===== src/rtl/rv_pipe_pkg.sv =====
// rtl/rv_pipe_pkg.sv - shared pipeline hazard types and constants
// Purpose : hazard controller FSM state type and architectural constants.
package rv_pipe_pkg;

  typedef enum logic [1:0] {
    IDLE     = 2'd0,
    DIV_WAIT = 2'd1,
    DIV_DONE = 2'd2
  } hz_state_t;

  localparam logic [4:0] REG_X0 = 5'd0;

endpackage


===== src/rtl/hz_load_use_cmp.sv =====
// rtl/hz_load_use_cmp.sv - load-use dependency compare
// Purpose : flags when the ID instruction reads the register a load in EXE writes.
// Ports   : id_rs1/id_rs2, id_uses_rs1/id_uses_rs2 - ID source operands
//           exe_rd, exe_wr_en, exe_is_load           - EXE destination info
//           hit                                      - load-use hazard present
module hz_load_use_cmp
  import rv_pipe_pkg::*;
(
  input  logic [4:0] id_rs1,
  input  logic [4:0] id_rs2,
  input  logic       id_uses_rs1,
  input  logic       id_uses_rs2,
  input  logic [4:0] exe_rd,
  input  logic       exe_wr_en,
  input  logic       exe_is_load,
  output logic       hit
);

  logic w_rs1_match;
  logic w_rs2_match;
  logic w_producer;

  assign w_rs1_match = id_uses_rs1 && (id_rs1 == exe_rd);
  assign w_rs2_match = id_uses_rs2 && (id_rs2 == exe_rd);
  // x0 is never a real producer, so a load targeting it cannot cause a hazard.
  assign w_producer  = exe_is_load && exe_wr_en && (exe_rd != REG_X0);
  assign hit         = w_producer && (w_rs1_match || w_rs2_match);

endmodule


===== src/rtl/pipeline_hazard_ctrl.sv =====
// rtl/pipeline_hazard_ctrl.sv - pipeline register enable/flush controller
// Purpose : drives en/flush of IF/ID, ID/EXE, EXE/MEM, MEM/WB and PC enable for
//           load-use stalls, EXE redirects, multicycle divides and memory freezes;
//           keeps a saturating stall-cycle counter.
// Ports   : clk, nrst (sync active-low)
//           id_*        - ID operand usage;  exe_*  - EXE instruction info
//           mem_stall   - global freeze
//           pc_en, *_en, *_flush - pipeline register controls
//           div_start   - divider start pulse; div_busy - divide in progress
//           stall_cnt   - saturating count of cycles with pc_en low
module pipeline_hazard_ctrl
  import rv_pipe_pkg::*;
#(
  parameter int DIV_LAT = 32,
  parameter int CNT_W   = $clog2(DIV_LAT + 1),
  parameter int PERF_W  = 32
)(
  input  logic              clk,
  input  logic              nrst,
  input  logic [4:0]        id_rs1,
  input  logic [4:0]        id_rs2,
  input  logic              id_uses_rs1,
  input  logic              id_uses_rs2,
  input  logic [4:0]        exe_rd,
  input  logic              exe_wr_en,
  input  logic              exe_is_load,
  input  logic              exe_is_div,
  input  logic              exe_redirect,
  input  logic              mem_stall,
  output logic              pc_en,
  output logic              if_id_en,
  output logic              if_id_flush,
  output logic              id_exe_en,
  output logic              id_exe_flush,
  output logic              exe_mem_en,
  output logic              exe_mem_flush,
  output logic              mem_wb_en,
  output logic              div_start,
  output logic              div_busy,
  output logic [PERF_W-1:0] stall_cnt
);

  // Remaining DIV_WAIT cycles, including the current one. The entry cycle is the
  // first stalled cycle, so DIV_WAIT lasts DIV_LAT-2 cycles and DIV_DONE one more,
  // giving DIV_LAT cycles in EXE overall.
  localparam logic [CNT_W-1:0] DIV_LOAD = CNT_W'(DIV_LAT - 2);

  hz_state_t         r_state;
  hz_state_t         w_state_nxt;
  logic [CNT_W-1:0]  r_div_cnt;
  logic [CNT_W-1:0]  w_div_cnt_nxt;
  logic [PERF_W-1:0] r_stall_cnt;
  logic              w_load_use;

  hz_load_use_cmp u_cmp (
    .id_rs1      (id_rs1),
    .id_rs2      (id_rs2),
    .id_uses_rs1 (id_uses_rs1),
    .id_uses_rs2 (id_uses_rs2),
    .exe_rd      (exe_rd),
    .exe_wr_en   (exe_wr_en),
    .exe_is_load (exe_is_load),
    .hit         (w_load_use)
  );

  always_ff @(posedge clk) begin
    if (!nrst) begin
      r_state     <= IDLE;
      r_div_cnt   <= '0;
      r_stall_cnt <= '0;
    end else begin
      r_state   <= w_state_nxt;
      r_div_cnt <= w_div_cnt_nxt;
      if (!pc_en && (r_stall_cnt != {PERF_W{1'b1}}))
        r_stall_cnt <= r_stall_cnt + PERF_W'(1);
    end
  end

  always_comb begin
    pc_en         = 1'b1;
    if_id_en      = 1'b1;
    if_id_flush   = 1'b0;
    id_exe_en     = 1'b1;
    id_exe_flush  = 1'b0;
    exe_mem_en    = 1'b1;
    exe_mem_flush = 1'b0;
    mem_wb_en     = 1'b1;
    div_start     = 1'b0;
    w_state_nxt   = r_state;
    w_div_cnt_nxt = r_div_cnt;

    if (!nrst) begin
      // Reset: pass-through defaults; registers clear on the edge.
    end else if (mem_stall) begin
      // Freeze everything; state and counter hold, so a pending div_start
      // fires on the first unstalled cycle.
      pc_en      = 1'b0;
      if_id_en   = 1'b0;
      id_exe_en  = 1'b0;
      exe_mem_en = 1'b0;
      mem_wb_en  = 1'b0;
    end else begin
      unique case (r_state)
        IDLE: begin
          if (exe_is_div) begin
            div_start     = 1'b1;
            pc_en         = 1'b0;
            if_id_en      = 1'b0;
            id_exe_en     = 1'b0;
            exe_mem_flush = 1'b1;
            w_div_cnt_nxt = DIV_LOAD;
            w_state_nxt   = (DIV_LAT == 2) ? DIV_DONE : DIV_WAIT;
          end else if (exe_redirect) begin
            if_id_flush  = 1'b1;
            id_exe_flush = 1'b1;
          end else if (w_load_use) begin
            pc_en        = 1'b0;
            if_id_en     = 1'b0;
            id_exe_flush = 1'b1;
          end
        end
        DIV_WAIT: begin
          pc_en         = 1'b0;
          if_id_en      = 1'b0;
          id_exe_en     = 1'b0;
          exe_mem_flush = 1'b1;
          if (r_div_cnt != '0)
            w_div_cnt_nxt = r_div_cnt - CNT_W'(1);
          if (r_div_cnt <= CNT_W'(1))
            w_state_nxt = DIV_DONE;
        end
        DIV_DONE: begin
          // Let the result advance; exe_is_div still shows the finishing op.
          w_state_nxt = IDLE;
        end
        default: begin
          w_state_nxt = IDLE;
        end
      endcase
    end
  end

  assign div_busy  = nrst && (r_state == DIV_WAIT);
  assign stall_cnt = r_stall_cnt;

  // A redirect cannot come from a div, so both together means a decode bug.
  always_ff @(posedge clk) begin
    if (nrst)
      assert (!(exe_redirect && exe_is_div));
  end

endmodule


===== config.mk =====
export PLATFORM = asap7
export DESIGN_NAME = pipeline_hazard_ctrl
export DESIGN_NICKNAME = d
export VERILOG_FILES = /design/src/rtl/rv_pipe_pkg.sv /design/src/rtl/hz_load_use_cmp.sv /design/src/rtl/pipeline_hazard_ctrl.sv
export SDC_FILE = /design/constraint.sdc
export NUM_CORES = 1
export LEC_CHECK = 0
export BUFFER_PORTS_ARGS = -buffer_cell BUFx4_ASAP7_75t_R
export CELL_PAD_IN_SITES_DETAIL_PLACEMENT = 0
export CELL_PAD_IN_SITES_GLOBAL_PLACEMENT = 1
export CORE_MARGIN = 1.2
export CORE_UTILIZATION = 35
export CORNER = BC
export DETAILED_ROUTE_END_ITERATION = 10
export PLACE_DENSITY = 0.68
export SYNTH_ARGS = -nofsm -noshare
export SYNTH_HDL_FRONTEND = slang
export SYNTH_SLANG_ARGS = --single-unit

===== constraint.sdc =====
# times in ps, capacitances in fF
create_clock -name clk -period 340 [get_ports clk]
set_input_delay 51 -clock clk [delete_from_list [all_inputs] [get_ports clk]]
set_output_delay 51 -clock clk [all_outputs]
set_load 5 [all_outputs]

# Word level (Yosys, flattened, before mapping)
# Cells that the tools add are included.
# W data, S select, Z words.
[word_totals]
register_bits = 40
output_inout_bits = 42
[classes]
add_sub_neg = 2
magnitude_cmp = 1
n_eq_ne = 7
mux = 36
bitwise_logic = 1
n_reduce_logical = 15
[ops]
columns = ["op", "n"]
rows = [
  ["$add A32 B1 Y32 const B", 1],
  ["$ne A32 B32 Y1 const B", 1],
  ["$mux W1", 27],
  ["$mux W6", 2],
  ["$pmux W6 S2", 1],
  ["$eq A5 B5 Y1", 2],
  ["$logic_and A1 B1 Y1", 7],
  ["$le A6 B1 Y1 const B", 1],
  ["$ne A2 B2 Y1 const B", 3],
  ["$pmux W1 S2", 3],
  ["$reduce_bool A6 Y1", 1],
  ["$sub A6 B1 Y6 const B", 1],
  ["$reduce_bool A5 Y1", 1],
  ["$mux W2", 2],
  ["$pmux W2 S2", 1],
  ["$reduce_and A4 Y1", 1],
  ["$reduce_and A3 Y1", 1],
  ["$eq A2 B1 Y1 const B", 1],
  ["$logic_not A2 Y1", 1],
  ["$reduce_bool A2 Y1", 1],
  ["$logic_not A1 Y1", 1],
  ["$logic_or A1 B1 Y1", 1],
  ["$not A1 Y1", 1],
]

# Depth between registers and ports, before layout
# Gate-level depths: netlist (run 1).
[depth]
depth_word = 12
ltp_mapped = 9

# Hierarchy
# A second synthesis (run 1) with hierarchy kept.
[unflattened]
cells_unflattened = 260
area_unflattened_um2 = 33.286
[by_module_without_submodules]
columns = ["mod", "n_inst", "cells_per_inst", "area_each_um2", "seq_area_each_um2"]
rows = [
  ["pipeline_hazard_ctrl", 1, 243, 30.880, 11.664],
  ["hz_load_use_cmp", 1, 17, 2.406, 0.000],
]

# Least setup slack after synthesis (run 1)
# No wires, ideal clock.
[synth_path]
path_kind = "input to output"
from = "input port id_rs1[2]"
to = "output port pc_en"
t_arrival_ps = 200.8
t_required_ps = 289.0
slack_ps = 88.2
path_stages = 7
cell_sequence = "XNOR2x2 AND4x1 AO32x1 AO21x1 INVx1 BUFx2 BUFx2"
[synth_via]
elab_chain_len = 10
[synth_rtl]
columns = ["element", "line_no", "text"]
rows = [
  ["from (decl)", "pipeline_hazard_ctrl.sv:20", "input logic [4:0] id_rs1,"],
  ["$eq A5 B5 Y1", "hz_load_use_cmp.sv:23", "assign w_rs1_match = id_uses_rs1 && (id_rs1 == exe_rd);"],
  ["$logic_and A1 B1 Y1", "hz_load_use_cmp.sv:23", ""],
  ["$logic_or A1 B1 Y1", "hz_load_use_cmp.sv:27", "assign hit = w_producer && (w_rs1_match || w_rs2_match);"],
  ["$logic_and A1 B1 Y1", "hz_load_use_cmp.sv:27", ""],
  ["$mux W1 (3 in a row)", "-", ""],
  ["$pmux W1 S2", "-", ""],
  ["$mux W1 (2 in a row)", "-", ""],
  ["to (decl)", "pipeline_hazard_ctrl.sv:30", "output logic pc_en,"],
]
# Every way passes these cells.

# Worst setup path in the final report (run 1)
[layout_path]
from = "register r_state[0]"
to = "output port pc_en"
[layout_via]
elab_chain_len = 4
word_cells_on_any_way = 5
[layout_rtl]
columns = ["element", "line_no", "text"]
rows = [
  ["from (decl)", "pipeline_hazard_ctrl.sv:48", "hz_state_t r_state;"],
  ["from (signal assigned)", "pipeline_hazard_ctrl.sv:72", "r_state <= w_state_nxt;"],
  ["$eq A2 B1 Y1 / $logic_not A2 Y1 (equally long branches)", "pipeline_hazard_ctrl.sv:103", "unique case (r_state)"],
  ["$pmux W1 S2 *", "pipeline_hazard_ctrl.sv:103", ""],
  ["$mux W1 *", "pipeline_hazard_ctrl.sv:94", "end else if (mem_stall) begin"],
  ["$mux W1 *", "pipeline_hazard_ctrl.sv:92", "if (!nrst) begin"],
]
# Every way passes the cells marked *; elsewhere a longest branch is shown, timed or not.

==> results of run 1 <==
## cell type report
cell class                 count  share of cell area, %
clock buffer                   6                   1.05
clock inverter                 2                  0.382
inverter                      47                   4.49
multi-input combinational    194                   48.9
sequential                    40                   25.5
tap                           76                   4.84
timing repair buffer          67                   14.9
## worst max-delay path: stages (launching register included)
cell	delay, ps
DFFHQNx1	56
INVx1	23
OA21x2	21
OA21x2	17
AO21x1	18
INVx1	7
BUFx3	24
BUFx4	32
## power groups by stage
| stage | Combinational, mW | Clock (mW) | Sequential, mW |
|---|---|---|---|
| 6_report | 0.0852 | 0.0976 | 0.193 |
| 5_1_grt | 0.0891 | 0.104 | 0.194 |
| 4_1_cts | 0.0861 | 0.0990 | 0.193 |
| 3_5_place_dp | 0.0858 | 0 | 0.200 |
| 3_3_place_gp | 0.0857 | 0 | 0.200 |
| 2_1_floorplan | 0.0656 | 0 | 0.199 |
## worst paths after layout
check                           slack [ps]                        end  cells past startpoint
worst max-delay path                    40                      pc_en                      7
worst min-delay path                    43    r_state[1]$_SDFFE_PN0P_                      3
worst max register to register          64  stall_cnt[7]$_SDFFE_PN0P_                      6
worst min register to register          43  stall_cnt[3]$_SDFFE_PN0P_                      1
## flip-flops by register name, indices dropped and copies added (netlist names)
| signal | cells |
|---|---|
| stall_cnt | 32 |
| r_div_cnt | 6 |
| r_state | 2 |
## kinds of logic (layout without fill, tap and decap cells)
| group | count (synthesis) | count (layout) | synth area share [%] |
|---|---|---|---|
| AND/OR/NAND/NOR | 124 | 124 | 32.1 |
| buffers and inverters | 68 | 122 | 10.7 |
| AO/OA/AOI/OAI | 55 | 55 | 20.3 |
| flip-flops | 40 | 40 | 30.6 |
| XOR/XNOR | 15 | 15 | 6.31 |
## metrics by stage
stage | cell area [um2] | setup slack, ps
6_report | 45.8 | 40.4
5_1_grt | 45.8 | 29.2
4_1_cts | 45.8 | 42.2
3_5_place_dp | 45.1 | 64.4
3_3_place_gp | 45.1 | 68.8
2_1_floorplan | 38.1 | 88.2
## layout by cell type, fill, tap and decap left out, types with 13 or more instances in the layout
cell	instances
INVx1	47
AO21x1	13
NOR2x1	15
XNOR2x2	15
OR3x1	17
BUFx4	65
AND3x1	16
AO31x2	15
AND2x2	15
DFFHQNx1	40
## metal layers
metal	vias to the layer above	wire, um	track usage, %
M4	24	96	3.61
M5	0	13	1.05
M7	-	0	0
M2	1437	316	13.0
M3	154	355	11.4
M6	0	0	0
M1	1166	-	-
==> impl_metrics.tcl, run 1 <==
set metrics [dict create \
    status "completed" \
    worst_setup_path_end_kind "output port" \
    layoutNonFillerInstCount 432 \
    viasPerCell 6.44 \
    nNetsFinal 379 \
    startpoint "r_state[0]$_SDFFE_PN0P_" \
    die_w_um 12.8 \
    finalHoldViolations 0 \
    p_int_uw 264 \
    cts_hold_buf 0 \
    hold_slack_ps 42.7 \
    grt_pass1_vias 2785 \
    worst_slew_pin_slew_ps 96.1 \
    pwr-share-comb_pct 22.7 \
    cts_tree "built" \
    wire_per_inst_um 1.81 \
    utilization_pct 43.0 \
    netlist_top_cells_count "47 x INVx1, 40 x DFFHQNx1, 17 x OR3x1" \
    dieHeight_um 12.8 \
    seqCellArea_um2 11.7 \
    hold_start "mem_stall" \
    ys_async_sr_fraction_pct 0 \
    ir_drop_mv 2.14 \
    drtAntennaViolNets 0 \
    switching_share_pct 29.7 \
    num_rows 38 \
    ys_warn_count 1 \
    track_usage_pct 5.94 \
    p_seq_share_pct 51.3 \
    cts.htree.levels 2 \
    vias 2781 \
    clock_sinks 40 \
    worstPathMaxFanout 24 \
    synth-seq-cells 40 \
    finalCritPeriodShare_pct 88.1 \
    clkPwrFrac_pct 26.0 \
    synthMostInstantiatedCell "INVx1" \
    crit_arrival_ps 249 \
    reg2reg_from "stall_cnt[15]$_SDFFE_PN0P_" \
    dp_cells 424 \
    syn-num-nets 326 \
    wl_um 782 \
    synth_flop_cell "DFFHQNx1" \
    critPathLaunchType "flip-flop" \
    min_period_ps 300 \
    power.total_uw 376 \
    root_buffer "BUFx2" \
    skew_ps 5.18 \
    multi_input_area_um2 22.4 \
    gp_congestion 0.527 \
    synth_cell_types 31 \
    syn_avg_cell_area_um2 0.126 \
    clockBufferDepth 2 \
    synth_seq_area_share_pct 30.6 \
    grt_max_degree 49 \
    synth_area_leaders "DFFHQNx1 31%, AO31x2 9.2%, XNOR2x2 6.3%" \
    p_leak_nw 29.2 \
    synthCells 302 \
    p_sw_uw 112 \
    cts_resized 0 \
    num-fill-cells 569 \
    yosys.area.top_type "DFFHQNx1" \
    diodes 0 \
    fmax_mhz 3340 \
    area_delta_synth_final_pct 20.1 \
    drt_iter0_markers 19 \
    grt_pass1_wl_um 1290 \
    worstSetupPathType "flip-flop to output port" \
    p_per_area_nw_per_um2 8210 \
    setup_tns_ps 0 \
    start_util_pct 35.8 \
    numCtsBuffers 5 \
    drtPass1Iterations 4 \
    rsz0062_at_grt "false" \
    coreArea_um2 106 \
    clk_pin_slew_ps 29 \
    layout-drive-gt1-share_pct 42.4 \
    drcViolationCount 0 \
    clock_latency_ps 42 \
    drv_cap 0 \
    grt_overflow 0 \
    max_slew_margin_pct 70.0 \
    hold_path.class "input pin to flip-flop" \
    fp.dieArea_um2 165 \
    final_max_slew_viol_count 0 \
    synth_area_um2 38.1 \
    port_buffers 65 \
    cts_setup_buffers 0 \
    hpwl_um 568 \
    required_ps 289 \
    setup_viol 0 \
    io_pins 66 \
    synth_top_area_share_pct 30.6 \
]
(Power assumes the default switching activity.)
==> run 2: changes to the inputs <==
--- a/config.mk
+++ b/config.mk
@@ -8,10 +8,10 @@
 export BUFFER_PORTS_ARGS = -buffer_cell BUFx4_ASAP7_75t_R
 export CELL_PAD_IN_SITES_DETAIL_PLACEMENT = 0
 export CELL_PAD_IN_SITES_GLOBAL_PLACEMENT = 1
-export CORE_MARGIN = 1.2
 export CORE_UTILIZATION = 35
 export CORNER = BC
 export DETAILED_ROUTE_END_ITERATION = 10
+export HOLD_SLACK_MARGIN = 3.0
 export PLACE_DENSITY = 0.68
 export SYNTH_ARGS = -nofsm -noshare
 export SYNTH_HDL_FRONTEND = slang
==> run 2 against run 1 <==
Sequential share of layout area shrank 0.20 points. Die area shrank 6.1%. Critical path type unchanged. Worst setup slack lost 17 ps. Cell count grew 0.23%.
==> impl_metrics.tcl, run 2 (synthesis gave the netlist of run 1 again) <==
set metrics [dict create \
    power.total_uw 408 \
    cts_tree "built" \
    dp_cells 425 \
    wl_um 777 \
    area_delta_synth_final_pct 21.0 \
    numCtsBuffers 5 \
    worst_slew_pin_slew_ps 103 \
    die_w_um 12.4 \
    grt_max_degree 38 \
    drcViolationCount 0 \
    wl_m2_um 313 \
    fp.dieArea_um2 155 \
    crit_arrival_ps 265 \
    drt_iter0_markers 37 \
    reg2reg_from "stall_cnt[15]$_SDFFE_PN0P_" \
    route.m4.wl_um 100 \
    ir_drop_mv 2.30 \
    cts.htree.levels 2 \
    finalWorstSetupSlack_ps 23.5 \
    rr_worst_depth 6 \
    status "completed" \
    worstSetupPathType "flip-flop to output port" \
    required_ps 289 \
    num_rows 38 \
    finalHoldViolations 0 \
    grt_pass1_wl_um 1290 \
    viasPerCell 6.55 \
    r2r_setup_slack_ps 62 \
    track_usage_pct 6.35 \
    dieHeight_um 12.4 \
    layoutNonFillerInstCount 433 \
    layout-drive-gt1-share_pct 42.6 \
    critPathLaunchType "flip-flop" \
    wire_per_inst_um 1.79 \
    worstPathMaxFanout 20 \
    clk_pin_slew_ps 29 \
    drtPass1Iterations 3 \
    max_slew_margin_pct 67.7 \
    drtAntennaViolNets 0 \
    io_pins 66 \
    nNetsFinal 380 \
    whs_path_depth 2 \
    clock_latency_ps 41 \
    clock_sinks 40 \
    min_to "r_div_cnt[5]$_SDFFE_PN0P_" \
    most-common-layout-cells "65 x BUFx4, 47 x INVx1, 40 x DFFHQNx1" \
    coreArea_um2 106 \
    p_leak_nw 29.6 \
    largest_reg_flops 32 \
    worst_setup_path_end_kind "output port" \
    drv_cap 0 \
    cts_resized 0 \
    timing.rr.end "stall_cnt[16]$_SDFFE_PN0P_" \
    fmax_mhz 3160 \
    gp_congestion 0.541 \
    final_max_slew_viol_count 0 \
    grt_overflow 0 \
    start_util_pct 35.8 \
    routed-wl-m3_um 347 \
    grt_pass1_vias 2818 \
    clockBufferDepth 2 \
    cts_hold_buf 0 \
    root_buffer "BUFx2" \
    hold_path.class "input pin to flip-flop" \
    cts_setup_buffers 0 \
    finalCritPeriodShare_pct 93.1 \
    dp_worst_setup_slack_ps 51.9 \
    port_buffers 65 \
    skew_ps 4.71 \
    setup_tns_ps 0 \
    hold_start "nrst" \
    rsz0062_at_grt "false" \
    hpwl_um 566 \
    final_common_cell "BUFx4" \
    hold_slack_ps 30.9 \
    setup_viol 0 \
    min_period_ps 316 \
    p_per_area_nw_per_um2 8840 \
    diodes 0 \
    vias 2834 \
]
==> run 2: cell count changes in the layout (fill, tap and decap cells not counted) <==
cell | before | now
BUFx12 | 0 | 2
BUFx3 | 2 | 3
BUFx4f | 1 | 0
INVx3 | 1 | 0
==> run 2: layout make-up <==
| type | instances | area (um2) |
|---|---|---|
| clock buffers | 7 | 0.831 |
| well taps | 76 | 2.22 |
| fillers | 559 | 60.2 |
| multi-input cells | 194 | 22.4 |
| inverters | 47 | 2.06 |
| clock inverters | 1 | 0.102 |
| flip-flops and latches | 40 | 11.7 |
| repair buffers | 68 | 6.90 |
==> run 2: worst max-delay path by stage <==
stage | start | end | cells after the start
2_1_floorplan | id_rs1[2] | pc_en | 7
3_3_place_gp | exe_rd[4] | if_id_en | 7
3_5_place_dp | exe_rd[4] | if_id_en | 7
4_1_cts | r_state[0]$_SDFFE_PN0P_ | if_id_en | 6
5_1_grt | r_state[0]$_SDFFE_PN0P_ | if_id_en | 6
6_report | r_state[0]$_SDFFE_PN0P_ | if_id_en | 6
==> run 2: per-layer routing <==
| metal | global-route usage [%] | share of wire (%) | up-vias |
|---|---|---|---|
| M3 | 12.0 | 45 | 142 |
| M1 | - | - | 1168 |
| M5 | 1.31 | 2.1 | 0 |
| M2 | 13.9 | 40 | 1501 |
| M7 | 0 | 0 | - |
| M6 | 0 | 0 | 0 |
| M4 | 4.03 | 13 | 23 |
==> run 2: stage by stage <==
stage	instance area [um2]	util, %
after global placement	45.2	42.5
after floorplan	38.1	-
after detailed placement	45.2	42.5
final	46.1	43.4
after global routing	46.1	43.4
after CTS	46.1	43.4
==> run 2: critical path, cell delays in order, from the launching register on <==
cell,delay (ps)
DFFHQNx1,56
INVx1,23
OA21x2,21
OA21x2,17
AO21x1,18
INVx1,46
BUFx4,39
==> run 2: report_power, final <==
part,switching [mW],internal (mW)
Clock,0.0660,0.0626
Combinational,0.0387,0.0473
Sequential,0.00728,0.186
